$ cat config.mk
export PLATFORM = asap7
export DESIGN_NAME = yd_uart_flat
export DESIGN_NICKNAME = d
export VERILOG_FILES = /design/src/rtl/yd_uart_if.sv /design/src/rtl/yd_uart.sv /design/src/flat_wrapper.sv
export SDC_FILE = /design/constraint.sdc
export NUM_CORES = 1
export LEC_CHECK = 0
export ABC_AREA = 1
export BUFFER_PORTS_ARGS = -buffer_cell BUFx2_ASAP7_75t_R
export CORE_MARGIN = 1.5
export CORE_UTILIZATION = 55
export CORNER = WC
export DETAILED_ROUTE_END_ITERATION = 7
export GPL_TIMING_DRIVEN = 0
export PLACE_DENSITY_LB_ADDON = 0.08
export SYNTH_ARGS = -nofsm -noshare
export SYNTH_HDL_FRONTEND = slang
export SYNTH_SLANG_ARGS = --single-unit
$ cat constraint.sdc
# times in ps, capacitances in fF
create_clock -name clk -period 845 [get_ports clk]
set_clock_uncertainty 20 [all_clocks]
set_input_delay 169 -clock clk [delete_from_list [all_inputs] [get_ports clk]]
set_output_delay 169 -clock clk [all_outputs]
set_load 10 [all_outputs]
$ cat src/rtl/yd_uart_if.sv
// Core data-bus port of the memory-mapped UART: address, write data/enable,
// combinational read data and register hit.
interface yd_uart_if;
    logic [15:0] d_addr;
    logic [15:0] d_din;
    logic        d_we;
    logic [15:0] d_dout;
    logic        hit;

    modport master (output d_addr, d_din, d_we, input d_dout, hit);
    modport slave  (input d_addr, d_din, d_we, output d_dout, hit);
endinterface

$ cat src/rtl/yd_uart.sv
// Memory-mapped 8N1 UART: DATA/STATUS/DIV registers, independent TX and RX FSMs,
// programmable clocks-per-bit divisor.
module yd_uart #(
    parameter logic [15:0] BASE    = 16'hFF00,
    parameter logic [15:0] CLK_DIV = 16'd434
) (
    input  logic       clk,
    input  logic       rst,
    yd_uart_if.slave   bus,
    input  logic       rxd,
    output logic       txd
);
    typedef enum logic [1:0] {IDLE, START, DATA, STOP} state_t;

    typedef struct packed {
        logic frame_err;
        logic overrun;
        logic rx_valid;
        logic tx_busy;
    } status_t;

    logic [15:0] div, period, half;
    logic        sel_data, sel_stat, sel_div;
    status_t     status;

    state_t      tx_state;
    logic [15:0] tx_cnt;
    logic [7:0]  tx_sh;
    logic [2:0]  tx_bit;
    logic        tx_busy;

    state_t      rx_state;
    logic [15:0] rx_cnt;
    logic [7:0]  rx_sh;
    logic [2:0]  rx_bit;
    logic        rx_s1, rx_s2, rx_s3;
    logic        rx_valid, overrun, frame_err;
    logic [7:0]  rx_byte;

    // Divisors below 2 would leave no room for a mid-bit sample.
    assign period = (div < 16'd2) ? 16'd2 : div;
    assign half   = {1'b0, period[15:1]};

    assign sel_data = (bus.d_addr == BASE);
    assign sel_stat = (bus.d_addr == BASE + 16'd1);
    assign sel_div  = (bus.d_addr == BASE + 16'd2);
    assign bus.hit  = sel_data | sel_stat | sel_div;

    assign tx_busy = (tx_state != IDLE);
    assign status  = {frame_err, overrun, rx_valid, tx_busy};

    always_comb begin
        bus.d_dout = 16'h0;
        if (sel_data)
            bus.d_dout = {8'h0, rx_byte};
        else if (sel_stat)
            bus.d_dout = {12'h0, status};
        else if (sel_div)
            bus.d_dout = div;
    end

    always_ff @(posedge clk) begin
        if (rst)
            div <= CLK_DIV;
        else if (bus.d_we && sel_div)
            div <= bus.d_din;
    end

    // Counters reload from the live period, so a DIV write applies from the next bit.
    always_ff @(posedge clk) begin
        if (rst) begin
            tx_state <= IDLE;
            txd      <= 1'b1;
            tx_cnt   <= 16'h0;
            tx_sh    <= 8'h0;
            tx_bit   <= 3'd0;
        end else begin
            if (tx_state != IDLE)
                tx_cnt <= (tx_cnt == 16'h0) ? period - 16'd1 : tx_cnt - 16'd1;
            case (tx_state)
                IDLE: begin
                    if (bus.d_we && sel_data) begin
                        tx_state <= START;
                        txd      <= 1'b0;
                        tx_sh    <= bus.d_din[7:0];
                        tx_cnt   <= period - 16'd1;
                        tx_bit   <= 3'd0;
                    end
                end
                START: begin
                    if (tx_cnt == 16'h0) begin
                        tx_state <= DATA;
                        txd      <= tx_sh[0];
                    end
                end
                DATA: begin
                    if (tx_cnt == 16'h0) begin
                        if (tx_bit == 3'd7) begin
                            tx_state <= STOP;
                            txd      <= 1'b1;
                        end else begin
                            tx_bit <= tx_bit + 3'd1;
                            tx_sh  <= {1'b0, tx_sh[7:1]};
                            txd    <= tx_sh[1];
                        end
                    end
                end
                STOP: begin
                    if (tx_cnt == 16'h0) begin
                        tx_state <= IDLE;
                        txd      <= 1'b1;
                    end
                end
                default: tx_state <= IDLE;
            endcase
        end
    end

    // rx_s3 is the previous synchronised sample, used only for falling-edge detect.
    always_ff @(posedge clk) begin
        if (rst) begin
            rx_s1 <= 1'b1;
            rx_s2 <= 1'b1;
            rx_s3 <= 1'b1;
        end else begin
            rx_s1 <= rxd;
            rx_s2 <= rx_s1;
            rx_s3 <= rx_s2;
        end
    end

    always_ff @(posedge clk) begin
        if (rst) begin
            rx_state  <= IDLE;
            rx_cnt    <= 16'h0;
            rx_sh     <= 8'h0;
            rx_bit    <= 3'd0;
            rx_valid  <= 1'b0;
            overrun   <= 1'b0;
            frame_err <= 1'b0;
            rx_byte   <= 8'h00;
        end else begin
            if (bus.d_we && sel_stat) begin
                if (bus.d_din[1]) rx_valid  <= 1'b0;
                if (bus.d_din[2]) overrun   <= 1'b0;
                if (bus.d_din[3]) frame_err <= 1'b0;
            end
            if (rx_state != IDLE && rx_cnt != 16'h0)
                rx_cnt <= rx_cnt - 16'd1;
            case (rx_state)
                IDLE: begin
                    if (rx_s3 && !rx_s2) begin
                        rx_state <= START;
                        rx_cnt   <= half - 16'd1;
                    end
                end
                START: begin
                    if (rx_cnt == 16'h0) begin
                        if (rx_s2) begin
                            rx_state <= IDLE;
                        end else begin
                            rx_state <= DATA;
                            rx_cnt   <= period - 16'd1;
                            rx_bit   <= 3'd0;
                        end
                    end
                end
                DATA: begin
                    if (rx_cnt == 16'h0) begin
                        rx_sh  <= {rx_s2, rx_sh[7:1]};
                        rx_cnt <= period - 16'd1;
                        if (rx_bit == 3'd7)
                            rx_state <= STOP;
                        else
                            rx_bit <= rx_bit + 3'd1;
                    end
                end
                STOP: begin
                    // Placed after the W1C clears so a same-cycle set takes priority.
                    if (rx_cnt == 16'h0) begin
                        rx_state <= IDLE;
                        if (!rx_s2)
                            frame_err <= 1'b1;
                        if (rx_valid) begin
                            overrun <= 1'b1;
                        end else begin
                            rx_byte  <= rx_sh;
                            rx_valid <= 1'b1;
                        end
                    end
                end
                default: rx_state <= IDLE;
            endcase
        end
    end
endmodule

$ cat src/flat_wrapper.sv
// flat-port wrapper written by rule: the top's interface ports become plain ports
module yd_uart_flat 
#(
    parameter logic [15:0] BASE    = 16'hFF00,
    parameter logic [15:0] CLK_DIV = 16'd434
)
  (clk, rst, rxd, txd, bus_d_addr, bus_d_din, bus_d_we, bus_d_dout, bus_hit);
  yd_uart_if bus_i ();
  input  logic clk;
  input  logic rst;
  input  logic rxd;
  output logic txd;
  input wire logic [$bits(bus_i.d_addr)-1:0] bus_d_addr;
  input wire logic [$bits(bus_i.d_din)-1:0] bus_d_din;
  input wire logic [$bits(bus_i.d_we)-1:0] bus_d_we;
  output wire logic [$bits(bus_i.d_dout)-1:0] bus_d_dout;
  output wire logic [$bits(bus_i.hit)-1:0] bus_hit;
  assign bus_i.d_addr = bus_d_addr;
  assign bus_i.d_din = bus_d_din;
  assign bus_i.d_we = bus_d_we;
  assign bus_d_dout = bus_i.d_dout;
  assign bus_hit = bus_i.hit;
  yd_uart #(.BASE(BASE), .CLK_DIV(CLK_DIV)) u_core (.clk(clk), .rst(rst), .bus(bus_i), .rxd(rxd), .txd(txd));
endmodule
==> run_results.csv, run 1 <==
group,metric,value,unit
synth,synth_simple_gate_area_share,0.2973,
place,dp_cells,907,
worst_setup_path,crit_chain,"BUFx2, NOR2x1, AND3x1, AND4x1, AND2x2, INVx1, NOR2x1, BUFx2",
power_and_ir_drop,total_power,340.2,uW
clocking,clk_pin_slew_worst_paths,42,ps
clocking,postCtsSetupRepairBufs,0,
power_and_ir_drop,power_density,3422,mW/mm2
cells_and_area,final_common_cell,"AOI21x1",
run,max-cap-violations,0,
sta,fmax,1.355,GHz
place,gp_congestion,0.6086,
status,status,"finished, final reports clean",
floorplanning,die_y,15.88,um
route,viasPerCell,7.113,
synth,synth-seq-cells,89,
sta,setup_violations,0,
synth,syn_area_per_cell,0.1199,um2
route,vias,6558,
global_route,grt_max_degree,15,
floorplanning,dieArea,252.2,um2
synth,synth-compound-area-share,0.3034,
clocking,h-tree-depth,3,
min_path,hold_class,"flop to flop",
sta,period_minus_slack,737.8,ps
place,hpwl,1.594,mm
worst_setup_path,worst_path_max_delay_cell,"AND4x1",
global_route,grt_overflow,0,
synth,synth_cell_type_count,37,
worst_setup_path,startpoint,"bus_d_addr[6]",
sta,slew_viol_final,0,
worst_setup_path,r2r_start,"u_core.tx_state[0]",
route,first_pass_iters,4,
worst_setup_path,worstPathArrival,549,ps
clocking,cts_inserted_buffers,9,
worst_setup_path,ff2ff_setup_slack,282,ps
floorplanning,initial_utilization,0.5596,
cells_and_area,areaGrowthSynthToFinish,8.945,%
cells_and_area,fin_util,0.6097,
global_route,grt_pass1_vias,6150,
sta,relSlewSlack,0.3103,
clocking,cts_sinks,89,
floorplanning,core,163.1,um2
clocking,cts_tree,"built",
cells_and_area,fin_nets,860,
worst_setup_path,cpPeakStageDelay,86,ps
synth,synth_xor_area_frac,0.03371,
cells_and_area,final_cells,922,
sta,hold_slack,42.77,ps
worst_setup_path,reg2reg_depth,8,
worst_setup_path,critPathRequiredTime,656,ps
synth,synthesis.nets,797,
floorplanning,ioPinCount,54,
cells_and_area,diodes,0,
route,wl,1.947,mm
worst_setup_path,critical_path_class,"input pin to output pin",
synth,syn_inst,761,
route,drtIter0Drc,118,
route,routedWlPerCell,2.112,um
synth,yosysWarnings,1,
place,io_buffers,52,
floorplanning,rows,47,
worst_setup_path,cp-start-kind,"input pin",
power_and_ir_drop,leakagePower,1.355,uW
min_path,hold_end,"u_core.rx_s2",
worst_setup_path,r2r_end,"u_core.tx_cnt[2]",
power_and_ir_drop,peakVddDrop,1.759,mV
route,drc_errors,0,
cells_and_area,layout_common_cells,"96 x AOI21x1, 89 x DFFHQNx1, 81 x INVx1",
cells_and_area,drive_above_1_share,0.2911,
synth,synthAdderAreaFrac,0,
synth,synthesis.area,91.27,um2
clocking,cts_hold_buf,0,
global_route,grt_pass1_wl,3.077,mm
synth,synth_comb_area_leader,"compound AO/OA/AOI/OAI gates",
sta,worstMarginPinSlew,220.7,ps
sta,hold_viol,0,
min_path,min_from,"u_core.rx_s1",
route,ant_nets,0,
synth,synthFlopType,"DFFHQNx1",
synth,synthArstFlopShare,0,
worst_setup_path,end_kind,"output pin",
sta,period_share,0.8731,
worst_setup_path,cp_max_fo,10,
clocking,cts_buffer_depth,2,
floorplanning,die_w,15.88,um
sta,tns,0,ps
synth,yosysSeqAreaShare,0.2843,
clocking,clock_latency,97,ps
sta,rsz0062_at_grt,"false",
clocking,post_cts_resized,0,
global_route,track_usage,0.09615,
min_path,hold_depth,1,
clocking,cts_root_buf,"BUFx4",
## metal layers
layer  wire length, um  vias to the layer above  GRT usage  share of wire
M7                   0                        -          0              0
M6                   0                        0          0              0
M5                  35                        0    0.01864          0.018
M4                 151                       36    0.02682          0.078
M3                 976                      276     0.1986           0.50
M2                 783                     3611     0.2207           0.40
M1                   -                     2635          -              -
## cells by family after synthesis
| kind of cell | Yosys count |
|---|---|
| xor gates and xnor gates | 19 |
| AOI/OAI and AO/OA | 254 |
| DFF | 89 |
| and+or+nand+nor | 270 |
| buffers and inverters | 129 |
## cell usage after synthesis, types with 2 or more instances
library cell / number / area [um2]
BUFx2: 27 / 1.968
AO22x1: 4 / 0.5249
INVx1: 81 / 3.543
NAND2x1: 68 / 5.949
NAND2x2: 11 / 1.604
AOI21x1: 96 / 11.20
AND3x1: 28 / 2.449
OR3x1: 5 / 0.4374
OAI21x1: 42 / 4.899
OA211x2: 11 / 1.283
BUFx4f: 2 / 0.2333
DFFHQNx1: 89 / 25.95
NOR2x1: 75 / 6.561
AO221x1: 4 / 0.5832
AND4x1: 6 / 0.6124
NAND3x1: 25 / 4.010
OR2x2: 5 / 0.4374
INVx2: 4 / 0.2333
BUFx3: 11 / 0.9623
OA21x2: 37 / 3.776
BUFx6f: 2 / 0.2916
NOR2x2: 8 / 1.166
NOR3x1: 3 / 0.4811
XOR2x2: 11 / 1.764
XNOR2x2: 6 / 0.9623
AND2x2: 33 / 2.887
AO21x1: 57 / 4.986
## cell type report
type,count,area (um2)
Sequential cell,89,25.95
Buffer,42,3.455
Timing Repair Buffer,52,3.791
Clock buffer,12,1.356
Tap cell,94,2.741
Clock inverter,3,0.2770
Inverter,87,3.966
Fill cell,917,63.66
Multi-Input combinational cell,543,57.90
## through the flow
step                      area [um2]  setup WS, ps
after floorplan                91.27         180.1
after global placement         97.80         111.2
after detailed placement       97.80         106.8
after CTS                      99.44         106.9
after global routing           99.44         92.85
final                          99.44         107.2
## critical path: cells and delay by family
kind                   cells  cell delay, ps
buffers and inverters      3             132
and+or+nand+nor            5             245
## worst max path at each step
stage	end	slack [ps]	depth (start not counted)
2_1_floorplan	bus_d_dout[10]	180	6
3_3_place_gp	bus_d_dout[14]	111	8
3_5_place_dp	bus_d_dout[10]	107	8
4_1_cts	bus_d_dout[10]	107	8
5_1_grt	bus_d_dout[9]	93	8
6_report	bus_d_dout[10]	107	8
## registers in the layout, indices dropped and copies added (netlist names)
| name | flops |
|---|---|
| u_core.div | 16 |
| u_core.frame_err | 1 |
| u_core.overrun | 1 |
| u_core.rx_bit | 3 |
| u_core.rx_byte | 8 |
| u_core.rx_cnt | 16 |
| u_core.rx_s1 | 1 |
| u_core.rx_s2 | 1 |
| u_core.rx_s3 | 1 |
| u_core.rx_sh | 8 |
| u_core.rx_state | 2 |
| u_core.rx_valid | 1 |
| u_core.tx_bit | 3 |
| u_core.tx_cnt | 16 |
| u_core.tx_sh | 8 |
| u_core.tx_state | 2 |
| u_core.txd | 1 |
## where the power goes
group	switching (uW)	total, uW	internal [uW]
sequential	8.90	126	116
clock	33.9	57.8	23.9
combinational	94.8	157	61.0
total	138	340	201
(Power assumes the default switching activity.)
==> run 2, diff against run 1 <==
Settings changed: CORE_UTILIZATION 55 to 35.
==> run 2 against run 1 <==
Net effect: utilization fell by 22 points; register-to-register slack got worse by 3 ps; wire length rose by 12%; via count fell by 0.69%; non-clock buffer count did not move; sequential power barely moved; die area rose by 45%; global-route usage fell by 2.4 points.
==> run_results.csv, run 2 (synthesized netlist as in run 1, its figures left out) <==
group,metric,value,unit
floorplanning,initial_utilization,0.3560,
cells_and_area,areaGrowthSynthToFinish,9.665,%
power_and_ir_drop,peakVddDrop,2.075,mV
cells_and_area,fill_cells,1305,
floorplanning,ioPinCount,54,
place,preCtsSetupSlack,88.27,ps
route,wl_m2,963,um
place,gp_congestion,0.5713,
status,status,"finished, final reports clean",
sta,setup_ws,89.37,ps
sta,slew_viol_final,0,
min_path,hold_depth,1,
worst_setup_path,cp-start-kind,"input pin",
cells_and_area,layout_common_cells,"96 x AOI21x1, 89 x DFFHQNx1, 81 x INVx1, 81 x BUFx2, 75 x NOR2x1",
sta,hold_viol,0,
route,m4_length,131,um
route,first_pass_iters,4,
worst_setup_path,ff2ff_setup_slack,279,ps
cells_and_area,seqCellArea,25.95,um2
global_route,grt_overflow,0,
worst_setup_path,end_kind,"output pin",
clocking,h-tree-depth,3,
sta,period_share,0.8942,
sta,hold_slack,48.73,ps
cells_and_area,fin_util,0.3905,
floorplanning,dieArea,366.6,um2
worst_setup_path,r2r_start,"u_core.tx_state[0]",
global_route,grt_max_degree,15,
clocking,cts_inserted_buffers,9,
global_route,grt_pass1_wl,3.337,mm
route,vias,6513,
sta,tns,0,ps
power_and_ir_drop,power.internal,199.9,uW
worst_setup_path,r2r_end,"u_core.tx_cnt[2]",
sta,relSlewSlack,0.3193,
clocking,cts_hold_buf,0,
power_and_ir_drop,switching_power,139.8,uW
global_route,track_usage,0.07262,
power_and_ir_drop,leakagePower,1.354,uW
route,wl,2.179,mm
clocking,clk_pin_slew_worst_paths,46,ps
cells_and_area,top_regs,"u_core.div: 16 flops, u_core.rx_cnt: 16 flops, u_core.tx_cnt: 16 flops",
floorplanning,rows,59,
run,max-cap-violations,0,
min_path,hold_class,"flop to flop",
cells_and_area,final_common_cell,"AOI21x1",
cells_and_area,drive_above_1_share,0.2919,
floorplanning,die_w,19.15,um
power_and_ir_drop,power_density,3408,mW/mm2
power_and_ir_drop,comb_power_share,0.463,
sta,fmax,1.323,GHz
sta,worstMarginPinSlew,217.8,ps
clocking,clock_latency,98,ps
place,hpwl,1.767,mm
place,io_buffers,52,
cells_and_area,fin_nets,860,
cells_and_area,final_cell_area,100.1,um2
worst_setup_path,worstPathArrival,567,ps
sta,period_minus_slack,755.6,ps
floorplanning,core,256.3,um2
worst_setup_path,cp_max_fo,10,
sta,rsz0062_at_grt,"false",
route,ant_nets,0,
cells_and_area,multiInputGateArea,57.90,um2
clocking,cts_root_buf,"BUFx4",
clocking,post_cts_resized,0,
cells_and_area,diodes,0,
route,drtIter0Drc,124,
global_route,grt_pass1_vias,6132,
power_and_ir_drop,switching_share,0.4099,
route,drc_errors,0,
clocking,cts_tree,"built",
clocking,cts_buffer_depth,2,
place,place_area,98.50,um2
route,wl_m3,1.040,mm
clocking,cts_sinks,89,
sta,setup_violations,0,
worst_setup_path,critPathRequiredTime,656,ps
min_path,hold_end,"u_core.rx_s2",
worst_setup_path,critical_path_class,"input pin to output pin",
power_and_ir_drop,seqPwrFrac,0.368,
power_and_ir_drop,pwr-share-clk,0.169,
floorplanning,die_y,19.15,um
route,routedWlPerCell,2.301,um
worst_setup_path,reg2reg_depth,8,
route,viasPerCell,6.878,
clocking,postCtsSetupRepairBufs,0,
min_path,min_from,"u_core.rx_s1",
## run 2: changes by cell type in the layout (fill, tap and decap cells not counted)
| cell | before | now |
|---|---|---|
| BUFx2 | 79 | 81 |
| BUFx4f | 4 | 2 |
| INVx3 | 1 | 3 |
| INVx5 | 3 | 2 |
## run 2: metrics by stage
step           power [uW]  cells
5_1_grt             354.3    947
4_1_cts             342.6    947
3_5_place_dp        288.0    931
2_1_floorplan       266.4    761
3_3_place_gp        287.3    931
6_report            341.1    947
## run 2: how the worst max path moves through the flow
stage	startpoint	end	slack, ps	cells past startpoint
5_1_grt	bus_d_addr[6]	bus_d_dout[10]	75	8
2_1_floorplan	bus_d_addr[6]	bus_d_dout[10]	180	6
4_1_cts	bus_d_addr[6]	bus_d_dout[9]	88	8
6_report	bus_d_addr[6]	bus_d_dout[9]	89	8
3_5_place_dp	bus_d_addr[6]	bus_d_dout[9]	88	8
3_3_place_gp	bus_d_addr[6]	bus_d_dout[10]	92	8
## run 2: critical path, cell delays in order
cell and delay [ps]:
BUFx2 25, NOR2x1 15, AND3x1 49, AND4x1 87, AND2x2 69, INVx1 51
NOR2x1 31, BUFx2 66
## run 2: layout make-up
class                   instances  area share
flip-flops and latches         89      0.2593
multi-input cells             543      0.5784
repair buffers                 52     0.03787
plain buffers                  42     0.03452
well taps                     118     0.03438
inverters                      87     0.03962
clock inverters                 4    0.003205
clock buffers                  12     0.01267
## run 2: power by group through the flow
| stage | sequential (uW) | combinational, uW | clock [uW] |
|---|---|---|---|
| 5_1_grt | 126 | 167 | 61.6 |
| 6_report | 125 | 158 | 57.7 |
| 4_1_cts | 125 | 158 | 58.8 |
| 3_3_place_gp | 130 | 157 | 0 |
| 3_5_place_dp | 130 | 158 | 0 |
| 2_1_floorplan | 129 | 137 | 0 |
## run 2: metal layers
layer  part of all wire  global-route usage  vias up
M1                    -                   -     2634
M2                 0.44              0.1750     3617
M3                 0.48              0.1433      227
M4                0.060             0.01898       35
M5                0.020             0.01550        0
M6                    0                   0        0
M7                    0                   0        -
==> run 3, diff against run 2 <==
Settings changed: MAX_ROUTING_LAYER set to M5.
==> run 3 against run 2 <==
Net effect: first-iteration DRC count down 2.4%; global-route usage grew 2.2 points; clock-buffer cell count stayed put; hold slack is essentially flat.
==> run_results.csv, run 3 (synthesized netlist as in run 1, its figures left out) <==
group,metric,value,unit
worst_setup_path,critPathRequiredTime,656,ps
route,wl,2.176,mm
worst_setup_path,r2r_start,"u_core.tx_state[0]",
place,dp_cells,931,
cells_and_area,layout_common_cells,"96 x AOI21x1, 89 x DFFHQNx1, 81 x INVx1, 81 x BUFx2, 75 x NOR2x1",
global_route,grt_max_degree,15,
min_path,hold_end,"u_core.rx_s2",
min_path,min_from,"u_core.rx_s1",
power_and_ir_drop,pwr-share-clk,0.169,
sta,setup_violations,0,
cells_and_area,fin_nets,860,
sta,slew_viol_final,0,
floorplanning,rows,59,
global_route,grt_pass1_wl,3.323,mm
power_and_ir_drop,peakVddDrop,2.079,mV
power_and_ir_drop,power.internal,199.9,uW
worst_setup_path,cp-start-kind,"input pin",
floorplanning,initial_utilization,0.3560,
cells_and_area,diodes,0,
power_and_ir_drop,switching_share,0.4105,
route,ant_nets,0,
clocking,h-tree-depth,3,
cells_and_area,final_common_cell,"AOI21x1",
clocking,clock_latency,98,ps
clocking,cts_root_buf,"BUFx4",
clocking,cts_inserted_buffers,9,
worst_setup_path,end_kind,"output pin",
worst_setup_path,reg2reg_depth,8,
power_and_ir_drop,seqPwrFrac,0.367,
floorplanning,die_w,19.15,um
sta,worstMarginPinSlew,219.6,ps
power_and_ir_drop,power_density,3411,mW/mm2
route,drc_errors,0,
status,status,"finished, final reports clean",
power_and_ir_drop,switching_power,140.1,uW
sta,rsz0062_at_grt,"false",
min_path,hold_class,"flop to flop",
global_route,grt_overflow,0,
floorplanning,core,256.3,um2
place,hpwl,1.767,mm
clocking,cts_buffer_depth,2,
worst_setup_path,critical_path_class,"input pin to output pin",
cells_and_area,areaGrowthSynthToFinish,9.665,%
run,max-cap-violations,0,
floorplanning,ioPinCount,54,
sta,tns,0,ps
route,drtIter0Drc,121,
global_route,track_usage,0.09438,
global_route,grt_pass1_vias,6158,
cells_and_area,drive_above_1_share,0.2919,
worst_setup_path,startpoint,"bus_d_addr[6]",
sta,fmax,1.316,GHz
clocking,clk_pin_slew_worst_paths,46,ps
clocking,postCtsSetupRepairBufs,0,
sta,period_share,0.8991,
min_path,hold_depth,1,
cells_and_area,top_regs,"u_core.div: 16 flops, u_core.rx_cnt: 16 flops, u_core.tx_cnt: 16 flops",
place,io_buffers,52,
clocking,cts_tree,"built",
worst_setup_path,worstPathArrival,571,ps
floorplanning,die_y,19.15,um
clocking,cts_hold_buf,0,
power_and_ir_drop,comb_power_share,0.463,
clocking,post_cts_resized,0,
place,gp_congestion,0.6166,
worst_setup_path,cp_max_fo,10,
power_and_ir_drop,leakagePower,1.354,uW
route,vias,6495,
route,first_pass_iters,4,
cells_and_area,final_cells,947,
sta,period_minus_slack,759.7,ps
sta,relSlewSlack,0.3137,
sta,hold_viol,0,
route,viasPerCell,6.859,
worst_setup_path,r2r_end,"u_core.tx_cnt[2]",
floorplanning,dieArea,366.6,um2
clocking,cts_sinks,89,
worst_setup_path,ff2ff_setup_slack,280,ps
route,routedWlPerCell,2.298,um
cells_and_area,fill_cells,1305,
==> run 3: cell counts in the layout (fill, tap and decap cells not counted) <==
Identical to the previous run, type by type.
==> run 3: final cells by class <==
cell class                      instances  area (um2)  area share
Multi-Input combinational cell        543       57.90      0.5784
Sequential cell                        89       25.95      0.2593
Inverter                               87       3.966     0.03962
Timing Repair Buffer                   52       3.791     0.03787
Buffer                                 42       3.455     0.03452
Tap cell                              118       3.441     0.03438
Clock buffer                           12       1.268     0.01267
Clock inverter                          4      0.3208    0.003205
==> run 3: power by group through the flow <==
stage	sequential, uW	combinational (uW)	clock, uW
2_1_floorplan	129	137	0
3_3_place_gp	130	157	0
3_5_place_dp	130	158	0
4_1_cts	125	158	58.8
5_1_grt	126	167	61.5
6_report	125	158	57.9
==> run 3: per-layer routing <==
metal	up-vias	track usage	part of all wire	wire (um)
M6	0	-	0	0
M1	2634	-	-	-
M5	0	0.01473	0.019	41
M4	35	0.01644	0.050	109
M2	3631	0.1765	0.45	980
M7	-	-	0	0
M3	195	0.1442	0.48	1044
==> run 3: worst max path at each step <==
stage | to | slack (ps) | depth (start not counted)
6_report | bus_d_dout[9] | 85 | 8
3_3_place_gp | bus_d_dout[10] | 92 | 8
3_5_place_dp | bus_d_dout[9] | 88 | 8
2_1_floorplan | bus_d_dout[10] | 180 | 6
4_1_cts | bus_d_dout[9] | 88 | 8
5_1_grt | bus_d_dout[10] | 75 | 8
==> run 3: metrics by stage <==
stage | util | setup WS, ps | power, uW | hold WS (ps) | area [um2]
after floorplan | - | 180.1 | 266.4 | 47.36 | 91.27
after global placement | 0.3843 | 92.05 | 287.3 | 47.54 | 98.50
after detailed placement | 0.3843 | 88.20 | 288.0 | 49.16 | 98.50
after CTS | 0.3905 | 88.04 | 342.6 | 49.30 | 100.1
after global routing | 0.3905 | 75.33 | 354.3 | 50.10 | 100.1
final | 0.3905 | 85.28 | 341.4 | 48.70 | 100.1
==> run 3: critical path, cell delays in order <==
cell and delay, ps:
BUFx2 25, NOR2x1 15, AND3x1 49, AND4x1 88
AND2x2 69, INVx1 53, NOR2x1 31, BUFx2 66
